===== src/rtl/gf1543_mul_prefold.sv =====
// gf1543_mul_prefold
// Two-stage modular-multiply front end for GF(1543). Stage S1 forms the full
// 22-bit product of two 11-bit operands; stage S2 folds it into a congruent
// 21-bit value that fits the downstream Barrett reducer input. Out-of-range
// operand pairs are flagged, zeroed and counted. Valid/ready handshake on both
// sides with a combinational ready path, so a full pipeline accepts and emits
// in the same cycle.

module gf1543_mul_prefold #(
   parameter int Q     = 1543,
   parameter int W     = 11,
   parameter int PW    = 21,
   parameter int TAG_W = 4,
   parameter int FOLD  = 1580032
) (
   input  logic             clk,
   input  logic             rst,
   input  logic             in_valid,
   output logic             in_ready,
   input  logic [W-1:0]     in_a,
   input  logic [W-1:0]     in_b,
   input  logic [TAG_W-1:0] in_tag,
   output logic             out_valid,
   input  logic             out_ready,
   output logic [PW-1:0]    out_prod,
   output logic [TAG_W-1:0] out_tag,
   output logic             out_err,
   output logic [7:0]       err_cnt,
   output logic             busy
);

   // Full product width; one bit wider than the reducer input.
   localparam int PPW = 2 * W;

   localparam logic [W-1:0]   Q_W    = W'(Q);
   localparam logic [PPW-1:0] FOLD_P = PPW'(FOLD);

   // Fold a full product into PW bits. FOLD is Q<<10, so subtracting it keeps
   // the residue mod Q. Any product with the top bit set exceeds FOLD, so the
   // subtraction never wraps, and the largest legal product lands well below
   // 2^PW.
   function automatic logic [PW-1:0] fold_prod(input logic [PPW-1:0] p);
      logic [PPW-1:0] d;
      if (p[PPW-1]) begin
         d = p - FOLD_P;
      end else begin
         d = p;
      end
      return d[PW-1:0];
   endfunction

   // Stage S1 state
   logic             r_s1_v;
   logic [PPW-1:0]   r_s1_p;
   logic [TAG_W-1:0] r_s1_tag;
   logic             r_s1_err;

   // Stage S2 state (drives the outputs directly)
   logic             r_s2_v;
   logic [PW-1:0]    r_s2_prod;
   logic [TAG_W-1:0] r_s2_tag;
   logic             r_s2_err;

   logic [7:0]       r_err_cnt;

   // Handshake and datapath wires
   logic             w_s2_adv;
   logic             w_s1_adv;
   logic             w_accept;
   logic             w_in_err;
   logic [PPW-1:0]   w_prod;
   logic [PPW-1:0]   w_s1_p_next;

   // Stall logic: a stage advances when it is empty or its consumer advances.
   always_comb begin
      w_s2_adv = !r_s2_v || out_ready;
      w_s1_adv = !r_s1_v || w_s2_adv;
      w_accept = in_valid && w_s1_adv;
   end

   // Operand range check and product; an out-of-range pair yields a zero product.
   always_comb begin
      w_in_err = (in_a >= Q_W) || (in_b >= Q_W);
      w_prod   = {{W{1'b0}}, in_a} * {{W{1'b0}}, in_b};
      if (w_in_err) begin
         w_s1_p_next = {PPW{1'b0}};
      end else begin
         w_s1_p_next = w_prod;
      end
   end

   // S1 register: load a new pair on accept, otherwise hold or empty.
   always_ff @(posedge clk or posedge rst) begin
      if (rst) begin
         r_s1_v   <= 1'b0;
         r_s1_p   <= {PPW{1'b0}};
         r_s1_tag <= {TAG_W{1'b0}};
         r_s1_err <= 1'b0;
      end else if (w_s1_adv) begin
         r_s1_v <= in_valid;
         if (in_valid) begin
            r_s1_p   <= w_s1_p_next;
            r_s1_tag <= in_tag;
            r_s1_err <= w_in_err;
         end else begin
            r_s1_p   <= r_s1_p;
            r_s1_tag <= r_s1_tag;
            r_s1_err <= r_s1_err;
         end
      end else begin
         r_s1_v   <= r_s1_v;
         r_s1_p   <= r_s1_p;
         r_s1_tag <= r_s1_tag;
         r_s1_err <= r_s1_err;
      end
   end

   // S2 register: take the folded S1 product when S2 can advance; hold while stalled.
   always_ff @(posedge clk or posedge rst) begin
      if (rst) begin
         r_s2_v    <= 1'b0;
         r_s2_prod <= {PW{1'b0}};
         r_s2_tag  <= {TAG_W{1'b0}};
         r_s2_err  <= 1'b0;
      end else if (w_s2_adv) begin
         r_s2_v <= r_s1_v;
         if (r_s1_v) begin
            r_s2_prod <= fold_prod(r_s1_p);
            r_s2_tag  <= r_s1_tag;
            r_s2_err  <= r_s1_err;
         end else begin
            r_s2_prod <= r_s2_prod;
            r_s2_tag  <= r_s2_tag;
            r_s2_err  <= r_s2_err;
         end
      end else begin
         r_s2_v    <= r_s2_v;
         r_s2_prod <= r_s2_prod;
         r_s2_tag  <= r_s2_tag;
         r_s2_err  <= r_s2_err;
      end
   end

   // Saturating count of accepted out-of-range pairs.
   always_ff @(posedge clk or posedge rst) begin
      if (rst) begin
         r_err_cnt <= 8'd0;
      end else if (w_accept && w_in_err && (r_err_cnt != 8'hFF)) begin
         r_err_cnt <= r_err_cnt + 8'd1;
      end else begin
         r_err_cnt <= r_err_cnt;
      end
   end

   // Output mapping: data outputs come straight from registers.
   always_comb begin
      in_ready  = w_s1_adv;
      out_valid = r_s2_v;
      out_prod  = r_s2_prod;
      out_tag   = r_s2_tag;
      out_err   = r_s2_err;
      err_cnt   = r_err_cnt;
      busy      = r_s1_v || r_s2_v;
   end

endmodule


===== config.mk =====
export PLATFORM = ihp-sg13g2
export DESIGN_NAME = gf1543_mul_prefold
export DESIGN_NICKNAME = d
export VERILOG_FILES = /design/src/rtl/gf1543_mul_prefold.sv
export SDC_FILE = /design/constraint.sdc
export NUM_CORES = 1
export LEC_CHECK = 0
export ABC_CLOCK_PERIOD_IN_PS = 2800
export CORE_ASPECT_RATIO = 1.2
export CORE_MARGIN = 18
export CORE_UTILIZATION = 50
export CTS_CLUSTER_DIAMETER = 40
export DETAILED_ROUTE_END_ITERATION = 12
export DONT_BUFFER_PORTS = 1
export GPL_TIMING_DRIVEN = 0
export PLACE_DENSITY = 0.75
export SLEW_MARGIN = 20
export SYNTH_ARGS = -nofsm -noshare
export SYNTH_HDL_FRONTEND = slang
export SYNTH_SLANG_ARGS = --single-unit

===== constraint.sdc =====
create_clock -name clk -period 2.8 [get_ports clk]
set_input_delay 0.14 -clock clk [delete_from_list [all_inputs] [get_ports clk]]
set_output_delay 0.14 -clock clk [all_outputs]
set_load 0.05 [all_outputs]

===== ihp-sg13g2_excerpts/config.mk =====
# Excerpt of ihp-sg13g2/config.mk
# A value set with ?= is a default, which the design's own settings replace.
export DONT_USE_CELLS += \
sg13g2_lgcp_1 \
sg13g2_sighold \
sg13g2_slgcp_1 \
sg13g2_dfrbp_2
export CORE_MARGIN ?= 17.5
export PLACE_DENSITY ?= 0.65
export MIN_ROUTING_LAYER    ?= Metal2
export MAX_ROUTING_LAYER    ?= Metal5

===== ihp-sg13g2_excerpts/tech.lef =====
# Excerpt of ihp-sg13g2/lef/sg13g2_tech.lef
LAYER Metal1
  TYPE ROUTING ;
  DIRECTION HORIZONTAL ;
  PITCH 0.42 ;
  WIDTH 0.16 ;
END Metal1
LAYER Metal2
  TYPE ROUTING ;
  DIRECTION VERTICAL ;
  PITCH 0.48 ;
  WIDTH 0.20 ;
END Metal2
LAYER Metal3
  TYPE ROUTING ;
  DIRECTION HORIZONTAL ;
  PITCH 0.42 ;
  WIDTH 0.20 ;
END Metal3
LAYER Metal4
  TYPE ROUTING ;
  DIRECTION VERTICAL ;
  PITCH 0.48 ;
  WIDTH 0.20 ;
END Metal4
LAYER Metal5
  TYPE ROUTING ;
  DIRECTION HORIZONTAL ;
  PITCH 0.42 ;
  WIDTH 0.20 ;
END Metal5
# Excerpt of ihp-sg13g2/lef/sg13g2_stdcell.lef
SITE CoreSite
  CLASS CORE ;
  SIZE 0.48 BY 3.78 ;
END CoreSite

===== ihp-sg13g2_excerpts/setRC.tcl =====
# Excerpt of ihp-sg13g2/setRC.tcl
# kohm/um and pF/um, for estimates until the routed wires are extracted.
set_layer_rc -layer Metal2 -resistance 2.53519E-03 -capacitance 1.69121E-04
set_layer_rc -layer Metal3 -resistance 1.54329E-03 -capacitance 1.82832E-04
set_layer_rc -layer Metal4 -resistance 6.31424E-04 -capacitance 1.66454E-04
set_layer_rc -layer Metal5 -resistance 6.84051E-04 -capacitance 8.57431E-05
set_wire_rc -signal -resistance 2.07259E-03 -capacitance 1.73072E-04
set_wire_rc -clock -resistance 2.48603E-03 -capacitance 1.44812E-04

===== ihp-sg13g2_excerpts/cells.lib =====
/* Excerpt of the cell library that the flow read, with its values unchanged. It holds, for a
   selection of cell families, the type with the most instances after synthesis. It also covers part
   of the worst setup path after synthesis. Delay tables are given for some arcs of that path, cut
   to the rows and columns near its slews and loads. Where several tables fit an arc's edges, the
   slowest sets its delay; tables that set no delay on this path are left out. Other cells,
   attributes and tables are omitted. */
/* ihp-sg13g2/lib/sg13g2_stdcell_typ_1p20V_25C.lib */
library (sg13g2_stdcell_typ_1p20V_25C) {
  delay_model : table_lookup;
  capacitive_load_unit (1,pf);
  leakage_power_unit : "1pW";
  time_unit : "1ns";
  voltage_unit : "1V";
  input_threshold_pct_fall : 50;
  input_threshold_pct_rise : 50;
  nom_temperature : 25;
  nom_voltage : 1.2;
  output_threshold_pct_fall : 50;
  output_threshold_pct_rise : 50;
  slew_lower_threshold_pct_fall : 20;
  slew_lower_threshold_pct_rise : 20;
  slew_upper_threshold_pct_fall : 80;
  slew_upper_threshold_pct_rise : 80;
  operating_conditions (sg13g2_stdcell_typ_1p20V_25C) {
    process : 1;
    temperature : 25;
    voltage : 1.2;
  }
  lu_table_template (TIMING_DELAY_7x7ds1) {
    variable_1 : input_net_transition;
    variable_2 : total_output_net_capacitance;
  }
  cell (sg13g2_a221oi_1) {
    area : 14.5152;
    pin (Y) {
      direction : "output";
      function : "!((A1*A2)+(B1*B2)+C1)";
      timing () {
        related_pin : "A2";
        timing_sense : negative_unate;
        timing_type : combinational;
        when : "(A1 * B1 * !B2 * !C1)";
        cell_rise (TIMING_DELAY_7x7ds1) {
          index_1 ("0.0186, 0.0966, 0.174");
          index_2 ("0.001, 0.0234");
          values ( \
            "0.118621, 0.318279", \
            "0.148888, 0.349803", \
            "0.16945, 0.373222" \
          );
        }
      }
    }
    pin (A1) {
      direction : "input";
      capacitance : 0.00296655;
    }
    pin (A2) {
      direction : "input";
      capacitance : 0.00300247;
    }
    pin (B1) {
      direction : "input";
      capacitance : 0.00292453;
    }
    pin (B2) {
      direction : "input";
      capacitance : 0.00302059;
    }
    pin (C1) {
      direction : "input";
      capacitance : 0.0028559;
    }
  }
  cell (sg13g2_buf_16) {
    area : 45.36;
    pin (X) {
      direction : "output";
      function : "A";
      timing () {
        related_pin : "A";
        timing_sense : positive_unate;
        timing_type : combinational;
        cell_fall (TIMING_DELAY_7x7ds1) {
          index_1 ("0.0186, 0.0966, 0.174");
          index_2 ("0.001, 0.3744");
          values ( \
            "0.0631229, 0.12956", \
            "0.100157, 0.167888", \
            "0.124746, 0.194519" \
          );
        }
      }
    }
    pin (A) {
      direction : "input";
      capacitance : 0.0170499;
    }
  }
  cell (sg13g2_mux4_1) {
    area : 38.1024;
    pin (X) {
      direction : "output";
      function : "(A0*(!S0*!S1))+(A1*(S0*!S1))+(A2*(!S0*S1))+(A3*(S0*S1))";
      timing () {
        related_pin : "S0";
        timing_sense : negative_unate;
        timing_type : combinational;
        when : "(A2 * !A3 * S1)";
        cell_fall (TIMING_DELAY_7x7ds1) {
          index_1 ("0.0966, 0.174, 0.3294");
          index_2 ("0.001, 0.0234, 0.039");
          values ( \
            "0.234428, 0.315231, 0.355565", \
            "0.259685, 0.3404, 0.380296", \
            "0.296848, 0.377372, 0.417106" \
          );
        }
      }
    }
    pin (A0) {
      direction : "input";
      capacitance : 0.0027824;
    }
    pin (A1) {
      direction : "input";
      capacitance : 0.00275974;
    }
    pin (A2) {
      direction : "input";
      capacitance : 0.00278105;
    }
    pin (A3) {
      direction : "input";
      capacitance : 0.00284281;
    }
    pin (S0) {
      direction : "input";
      capacitance : 0.00824878;
    }
    pin (S1) {
      direction : "input";
      capacitance : 0.00501805;
    }
  }
  cell (sg13g2_nand2_1) {
    area : 7.2576;
    cell_leakage_power : 81.2456;
    pin (Y) {
      direction : "output";
      function : "!(A*B)";
    }
    pin (A) {
      direction : "input";
      capacitance : 0.00288593;
    }
    pin (B) {
      direction : "input";
      capacitance : 0.00297812;
    }
  }
  cell (sg13g2_nor2_1) {
    area : 7.2576;
    cell_leakage_power : 82.9235;
    pin (Y) {
      direction : "output";
      function : "!(A+B)";
    }
    pin (A) {
      direction : "input";
      capacitance : 0.00304068;
    }
    pin (B) {
      direction : "input";
      capacitance : 0.00291906;
    }
  }
  cell (sg13g2_o21ai_1) {
    area : 9.072;
    cell_leakage_power : 126.64;
    pin (Y) {
      direction : "output";
      function : "!((A1+A2)*B1)";
    }
    pin (A1) {
      direction : "input";
      capacitance : 0.00337155;
    }
    pin (A2) {
      direction : "input";
      capacitance : 0.0033406;
    }
    pin (B1) {
      direction : "input";
      capacitance : 0.00320963;
    }
  }
  cell (sg13g2_xnor2_1) {
    area : 14.5152;
    cell_leakage_power : 194.767;
    pin (Y) {
      direction : "output";
      function : "!(A^B)";
    }
    pin (A) {
      direction : "input";
      capacitance : 0.00562179;
    }
    pin (B) {
      direction : "input";
      capacitance : 0.00508831;
    }
  }
  cell (sg13g2_xor2_1) {
    area : 14.5152;
    pin (X) {
      direction : "output";
      function : "(A^B)";
      timing () {
        related_pin : "B";
        timing_sense : positive_unate;
        timing_type : combinational;
        when : "!A";
        cell_rise (TIMING_DELAY_7x7ds1) {
          index_1 ("0.0966, 0.174");
          index_2 ("0.001, 0.0234");
          values ( \
            "0.106176, 0.236836", \
            "0.127468, 0.258204" \
          );
        }
      }
    }
    pin (A) {
      direction : "input";
      capacitance : 0.00574527;
    }
    pin (B) {
      direction : "input";
      capacitance : 0.00513561;
    }
  }
}

After elaboration in Yosys (flattened, before gate mapping)
Cells that the tools add are included.
{"block": "totals", "regBits": 63, "in_bits": 30}
{"block": "op_classes", "addsub": 2, "mul": 1, "order_cmp": 2, "eq_ne": 1, "n_mux": 2, "reduce_logical": 11}
{"cell": "11-bit >= comparator (second input constant)", "count": 2}
{"cell": "11-bit by 11-bit multiplier with 22-bit output", "count": 1}
{"cell": "22-bit 2-to-1 mux", "count": 1}
{"cell": "21-bit 2-to-1 mux", "count": 1}
{"cell": "21-bit subtractor (second input constant)", "count": 1}
{"cell": "8-bit by 1-bit adder with 8-bit output (second input constant)", "count": 1}
{"cell": "8-bit != test (second input constant)", "count": 1}
{"cell": "1-bit logical OR", "count": 4}
{"cell": "2-bit AND reduction", "count": 2}
{"cell": "1-bit logical AND", "count": 3}
{"cell": "1-bit logical NOT", "count": 2}

Longest topological paths before layout
{"block": "logic_depth", "word_depth": 6, "ltp_mapped": 22, "ltp_nobuf": 17}

Worst setup path after synthesis
No wires, ideal clock.
{"block": "synth_path", "path_kind": "input -> register", "startpoint": "in in_a[2]", "endpoint": "reg r_s1_p[20]", "setup_ps": 117, "t_arrival_ps": 2579, "required_time_ps": 2683, "setup_slack_ps": 103, "cell_stages": 17, "path_buffers": 2, "path_cell_list": "buf_16 buf_16 xnor2_1 mux2_1 a221oi_1 xor2_1 xnor2_1 mux4_1 nor4_1 xnor2_1 xnor2_1 or4_1 a221oi_1 a221oi_1 xnor2_1 nor3_2 a21o_1"}
{"block": "synth_via", "elab_chain_len": 3}
{"item": "start, declared", "line": "20", "source": "input logic [W-1:0] in_a,"}
{"item": "parallel branches: the longest is 2 deep, another holds 11-bit by 11-bit multiplier with 22-bit output"}
{"item": "22-bit 2-to-1 mux *", "line": "85", "source": "if (w_in_err) begin"}
{"item": "end signal, assigned", "line": "96", "source": "r_s1_p <= {PPW{1'b0}};"}
{"item": "end signal, assigned", "line": "102", "source": "r_s1_p <= w_s1_p_next;"}
{"item": "end signal, assigned", "line": "106", "source": "r_s1_p <= r_s1_p;"}
{"item": "end, declared", "line": "54", "source": "logic [PPW-1:0] r_s1_p;"}
Mark *: on every way between the ends.
A chain may end at the register's enable or synchronous reset.

Worst setup path in the final report
{"block": "layout_path", "startpoint": "in in_a[2]", "endpoint": "reg r_s1_p[16]"}
The elaborated chain is that of the path after synthesis.

The excerpt's cells in the synthesized netlist
{"lib_cell": "nand2_1", "count": 210, "total_area_um2": 1524.1}
{"lib_cell": "xnor2_1", "count": 149, "total_area_um2": 2162.8}
{"lib_cell": "o21ai_1", "count": 120, "total_area_um2": 1088.6}
{"lib_cell": "nor2_1", "count": 74, "total_area_um2": 537.1}
{"lib_cell": "xor2_1", "count": 67, "total_area_um2": 972.5}
{"lib_cell": "a221oi_1", "count": 14, "total_area_um2": 203.2}
{"lib_cell": "buf_16", "count": 2, "total_area_um2": 90.7}
{"lib_cell": "mux4_1", "count": 1, "total_area_um2": 38.1}
{"lib_cell": "other types (29)", "count": 621, "total_area_um2": 8992.5}
{"lib_cell": "all cells", "count": 1258, "total_area_um2": 15609.6}

Worst setup path after synthesis, arc by arc
No wires, ideal clock.
{"block": "synth_path_start", "path_kind": "input -> register", "input_arrival_ns": 0.1400}
{"lib_cell": "buf_16", "pins": "A->X", "edges": "fall->fall", "in_slew_ns": 0.0000, "load_pF": 0.0432, "cell_delay_ns": 0.0618}
{"lib_cell": "buf_16", "pins": "A->X", "edges": "fall->fall", "in_slew_ns": 0.0234, "load_pF": 0.0314, "cell_delay_ns": 0.0708}
{"lib_cell": "xnor2_1", "pins": "B->Y", "edges": "fall->fall", "in_slew_ns": 0.0220, "load_pF": 0.0058, "cell_delay_ns": 0.0929}
{"lib_cell": "mux2_1", "pins": "A1->X", "edges": "fall->fall", "in_slew_ns": 0.0556, "load_pF": 0.0030, "cell_delay_ns": 0.1186}
{"lib_cell": "a221oi_1", "pins": "A2->Y", "edges": "fall->rise", "in_slew_ns": 0.0359, "load_pF": 0.0084, "cell_delay_ns": 0.1911}
{"lib_cell": "xor2_1", "pins": "B->X", "edges": "rise->rise", "in_slew_ns": 0.1734, "load_pF": 0.0163, "cell_delay_ns": 0.2167}
{"lib_cell": "xnor2_1", "pins": "B->Y", "edges": "rise->rise", "in_slew_ns": 0.1647, "load_pF": 0.0128, "cell_delay_ns": 0.1730}
{"lib_cell": "mux4_1", "pins": "S0->X", "edges": "rise->fall", "in_slew_ns": 0.1521, "load_pF": 0.0030, "cell_delay_ns": 0.2598}
{"lib_cell": "nor4_1", "pins": "A->Y", "edges": "fall->rise", "in_slew_ns": 0.0399, "load_pF": 0.0103, "cell_delay_ns": 0.2339}
{"lib_cell": "xnor2_1", "pins": "B->Y", "edges": "rise->rise", "in_slew_ns": 0.2332, "load_pF": 0.0113, "cell_delay_ns": 0.1810}
{"lib_cell": "xnor2_1", "pins": "B->Y", "edges": "rise->fall", "in_slew_ns": 0.1528, "load_pF": 0.0139, "cell_delay_ns": 0.1466}
{"lib_cell": "or4_1", "pins": "B->X", "edges": "fall->fall", "in_slew_ns": 0.1030, "load_pF": 0.0029, "cell_delay_ns": 0.2170}
{"lib_cell": "a221oi_1", "pins": "B1->Y", "edges": "fall->rise", "in_slew_ns": 0.0420, "load_pF": 0.0029, "cell_delay_ns": 0.1207}
{"lib_cell": "a221oi_1", "pins": "B1->Y", "edges": "rise->fall", "in_slew_ns": 0.1081, "load_pF": 0.0051, "cell_delay_ns": 0.0998}
{"lib_cell": "xnor2_1", "pins": "B->Y", "edges": "fall->fall", "in_slew_ns": 0.0812, "load_pF": 0.0054, "cell_delay_ns": 0.1160}
{"lib_cell": "nor3_2", "pins": "C->Y", "edges": "fall->rise", "in_slew_ns": 0.0584, "load_pF": 0.0027, "cell_delay_ns": 0.0659}
{"lib_cell": "a21o_1", "pins": "B1->X", "edges": "rise->rise", "in_slew_ns": 0.0637, "load_pF": 0.0014, "cell_delay_ns": 0.0738}
{"block": "synth_path_end", "t_arrival_ns": 2.5795, "required_time_ns": 2.6830, "setup_slack_ns": 0.1035}

==> results.py <==
metrics = {
    "run_status": {
        "run_status": "finished with violations",
        "failed_checks": "fanout limit, setup timing",
    },
    "floorplanning": {
        "fp.dieArea_sq_um": 45300,
        "pin_count": 67,
        "placement_rows": 50,
        "initial_core_util": 0.514,
        "n_tap_cell": 0,
        "floorplan.die.height_um": 230,
        "core_region_area_sq_um": 30400,
        "dieWidth_um": 197,
    },
    "placed_design": {
        "placed_area_sq_um": 16200,
        "portBuffers": 0,
        "gp_routability_congestion": 0.486,
        "placement.setup.worst_slack_ps": -1100,
        "dp.final_hpwl_mm": 27.6,
    },
    "pwr": {
        "switching_share": 0.401,
        "internal-power_mw": 4.31,
        "netSwitchingPower_mw": 2.89,
        "totalPowerFinal_mw": 7.20,
        "comb_power_share": 0.552,
        "power-per-cell-area_nw_per_um2": 375,
        "power.share.sequential": 0.285,
        "pwr-share-clk": 0.162,
        "leakagePower_nw": 830,
        "ir_drop_uv": 8470,
    },
    "grt": {
        "initial_antenna_violation_count": 0,
        "grt_resource_usage_total": 0.103,
        "grt_first_pass_wirelength_mm": 55.4,
        "first_global_vias": 8787,
        "grt_overflow": 0,
        "pin_count_of_the_biggest_net_entering_global_routing": 17,
    },
    "logic_synthesis": {
        "synth_top_cell_by_area": "sg13g2_dfrbpq_1",
        "netlist-cell-type-count": 37,
        "synth_xor_area_frac": 0.201,
        "synthesis.area_sq_um": 15600,
        "area_contributors_post_synth": "sg13g2_dfrbpq_1 20%, sg13g2_xnor2_1 14%, sg13g2_nand2_1 9.8%, sg13g2_o21ai_1 7.0%, sg13g2_xor2_1 6.2%",
        "synth.yosys.seq_area_share": 0.198,
        "synthesized_area_fraction_occupied_by_ao_oa_aoi_and_oai_cells": 0.183,
        "synth.mux.area_fraction": 0.0420,
        "syn_avg_cell_area_sq_um": 12.4,
        "post_synth_and_or_nand_nor_area_fraction": 0.301,
        "synth_comb_area_leader": "simple AND/OR/NAND/NOR gates",
        "synthDominantCellAreaShare": 0.198,
        "synth_instances": 1258,
        "syn_nets": 1288,
        "ys.warnings.count": 1,
        "synth.ff_latch_count": 63,
    },
    "detailed_routing": {
        "antenna_violating_nets_post_route": 0,
        "route.metal4.wl_mm": 3.33,
        "top_signal_layer_used": "Metal5",
        "dr.first_iter.drc_count": 873,
        "avgRoutedWirePerCell_um": 24.8,
        "num_vias": 9987,
        "route.layer.metal2.wl_mm": 19.3,
        "drt_drc_violations_left": 0,
        "detail_route.wirelength_mm": 37.8,
        "detail_route.first_pass.iterations": 5,
        "metal3WireLength_mm": 15.1,
        "mean_number_of_vias_per_cell": 6.54,
    },
    "clocking": {
        "clock_tree.buffer_depth": 2,
        "cts_root_buffer": "sg13g2_buf_8",
        "clock_tree_from_tritoncts": "built",
        "number_of_buffers_inserted_during_clock_tree_synthesis": 17,
        "depth_of_the_cts_h_tree": 4,
        "path_clk_slew_ps": 30,
        "clock_latency_ps": 290,
        "cts_num_sinks": 63,
    },
    "worst_setup_path": {
        "endpoint_kind": "register",
        "worst-r2r-setup-slack_ps": 580,
        "cp_data_arrival_time_ps": 3080,
        "setup.worst_path.start_class": "input pin",
        "criticalPathCategory": "in -> reg",
        "timing.critical_path.required_ps": 2980,
        "critical_path.max_fanout": 7,
    },
    "timing": {
        "timing_max_transition_violations_final": 0,
        "worstMarginPinSlew_ps": 556,
        "finalHoldViolations": 0,
        "timing.hold.ws_ps": 38.0,
        "period_share": 1.04,
        "max_freq_ghz": 0.345,
        "worst_slack_ps": -101,
        "fin_worst_skew_ps": 8.78,
        "grt_setup_unrepaired": "yes",
        "period_needed_ps": 2900,
        "max_fanout_violation_count": 1,
        "relSlewSlack": 0.778,
        "setup-violations-final": 4,
    },
    "min_path": {
        "hold_class": "in -> reg",
    },
    "layout": {
        "number_of_antenna_diodes": 0,
        "layout_stage_area_growth_over_the_synthesis_result_pct": 23.0,
        "post_route_cells_drive_above_1_share": 0.145,
        "filler_cell_count": 1606,
        "final_common_cell": "sg13g2_nand2_1",
        "most-common-layout-cells": "198 x sg13g2_nand2_1, 197 x sg13g2_buf_1, 149 x sg13g2_xnor2_1, 120 x sg13g2_o21ai_1, 75 x sg13g2_buf_2",
        "layout.nets": 1558,
        "fin_area_sq_um": 19200,
    },
    "job": {
        "max-cap-violations": 0,
    },
}
[worst paths after layout]
| kind | start | end | depth (start not counted) |
|---|---|---|---|
| worst max-delay path | in_a[2] | r_s1_p[16]$_DFFE_PP0P_ | 22 |
| worst min-delay path | out_ready | out_valid$_DFFE_PP0P_ | 2 |
| worst max register to register | out_valid$_DFFE_PP0P_ | r_s1_p[8]$_DFFE_PP0P_ | 9 |
| worst min register to register | r_s1_p[4]$_DFFE_PP0P_ | r_s1_p[4]$_DFFE_PP0P_ | 2 |
| max in group asynchronous | rst | out_prod[11]$_DFFE_PP0P_ | 4 |
| min in group asynchronous | rst | out_prod[6]$_DFFE_PP0P_ | 2 |
[routing by layer]
metal	GRT usage	vias to the layer above
Metal5	0.000538	-
Metal4	0.00487	6
Metal3	0.149	502
Metal2	0.272	4585
Metal1	-	4894
[metrics by stage]
stage,utilization,cells,setup TNS [ps]
2_1_floorplan,-,1258,0
3_5_place_dp,0.532,1333,-11760
4_1_cts,0.586,1431,0
3_3_place_gp,0.514,1258,-3700
6_report,0.632,1527,-259
5_1_grt,0.632,1527,-1580
[registers in the layout (all words and copies together), names as in the netlist]
register,count
out_valid,1
r_s1_tag,4
r_s1_err,1
err_cnt,8
out_prod,21
r_s1_p,22
r_s1_v,1
out_tag,4
out_err,1
[cell families after synthesis]
family / count (synthesis)
compound gates: 282
xor+xnor: 216
buf+inv: 117
flops: 63
mux: 35
simple gates: 545
[critical path, cell delays in order]
cell and delay [ps]:
sg13g2_buf_16 60, sg13g2_buf_16 70, sg13g2_buf_16 70, sg13g2_buf_16 70, sg13g2_xnor2_1 110, sg13g2_mux2_1 140
sg13g2_a221oi_1 220, sg13g2_xor2_1 230, sg13g2_buf_1 130, sg13g2_xnor2_1 150, sg13g2_mux4_1 280, sg13g2_nor4_2 180
sg13g2_xnor2_1 160, sg13g2_buf_2 120, sg13g2_a21oi_2 60, sg13g2_o21ai_1 70, sg13g2_and2_1 120, sg13g2_a22oi_1 150
sg13g2_o21ai_1 210, sg13g2_xor2_1 170, sg13g2_nor3_2 60, sg13g2_a21o_1 110
[Yosys cell counts]
cell type          n
sg13g2_buf_4      12
sg13g2_o21ai_1   120
sg13g2_buf_8      10
sg13g2_a221oi_1   14
sg13g2_nor2b_1    17
sg13g2_nand3b_1    5
sg13g2_nor4_2      2
sg13g2_nand2b_1   29
sg13g2_a21o_1     38
sg13g2_a21oi_1    69
sg13g2_buf_2      27
sg13g2_or2_1      26
sg13g2_or3_1       5
sg13g2_inv_1      25
sg13g2_buf_1      41
sg13g2_a21oi_2     2
sg13g2_nor2_2      1
sg13g2_nor3_2      2
sg13g2_nand4_1    34
sg13g2_nor3_1     30
sg13g2_nor4_1     17
sg13g2_nand3_1    39
sg13g2_a22oi_1    39
sg13g2_and4_1      7
sg13g2_xnor2_1   149
sg13g2_nand2b_2    1
sg13g2_dfrbpq_1   63
sg13g2_nand2_1   210
sg13g2_nor2_1     74
sg13g2_or4_1       3
sg13g2_buf_16      2
sg13g2_nand2_2     1
sg13g2_xor2_1     67
sg13g2_mux2_1     34
sg13g2_and3_1     11
sg13g2_and2_1     31
sg13g2_mux4_1      1
[final cells by class]
cell class	count	area, sq um	area share
multi-input cells	1078	11600	0.605
flip-flops and latches	63	3090	0.161
repair buffers	254	2460	0.128
plain buffers	89	1150	0.0597
clock buffers	17	749	0.0390
inverters	25	136	0.00709
clock inverters	1	5.44	0.000283
[power by group through the flow]
stage	registers, mW	logic, mW	clock network [mW]
detailed placement	2.07	3.03	0
global route	2.09	4.35	1.23
floorplan	2.00	2.47	0
CTS	2.07	3.42	1.18
global placement	2.06	2.94	0
finish	2.05	3.98	1.17
[timing repair]
action	4_1_cts	5_1_grt
setup buffers	75	99
pin swaps	65	120
gates resized for setup	69	109
endpoints found under the setup margin	13	11
endpoints found under the hold margin	5	0
hold buffers	5	0
No activity file was read; power rests on OpenSTA's default activity.
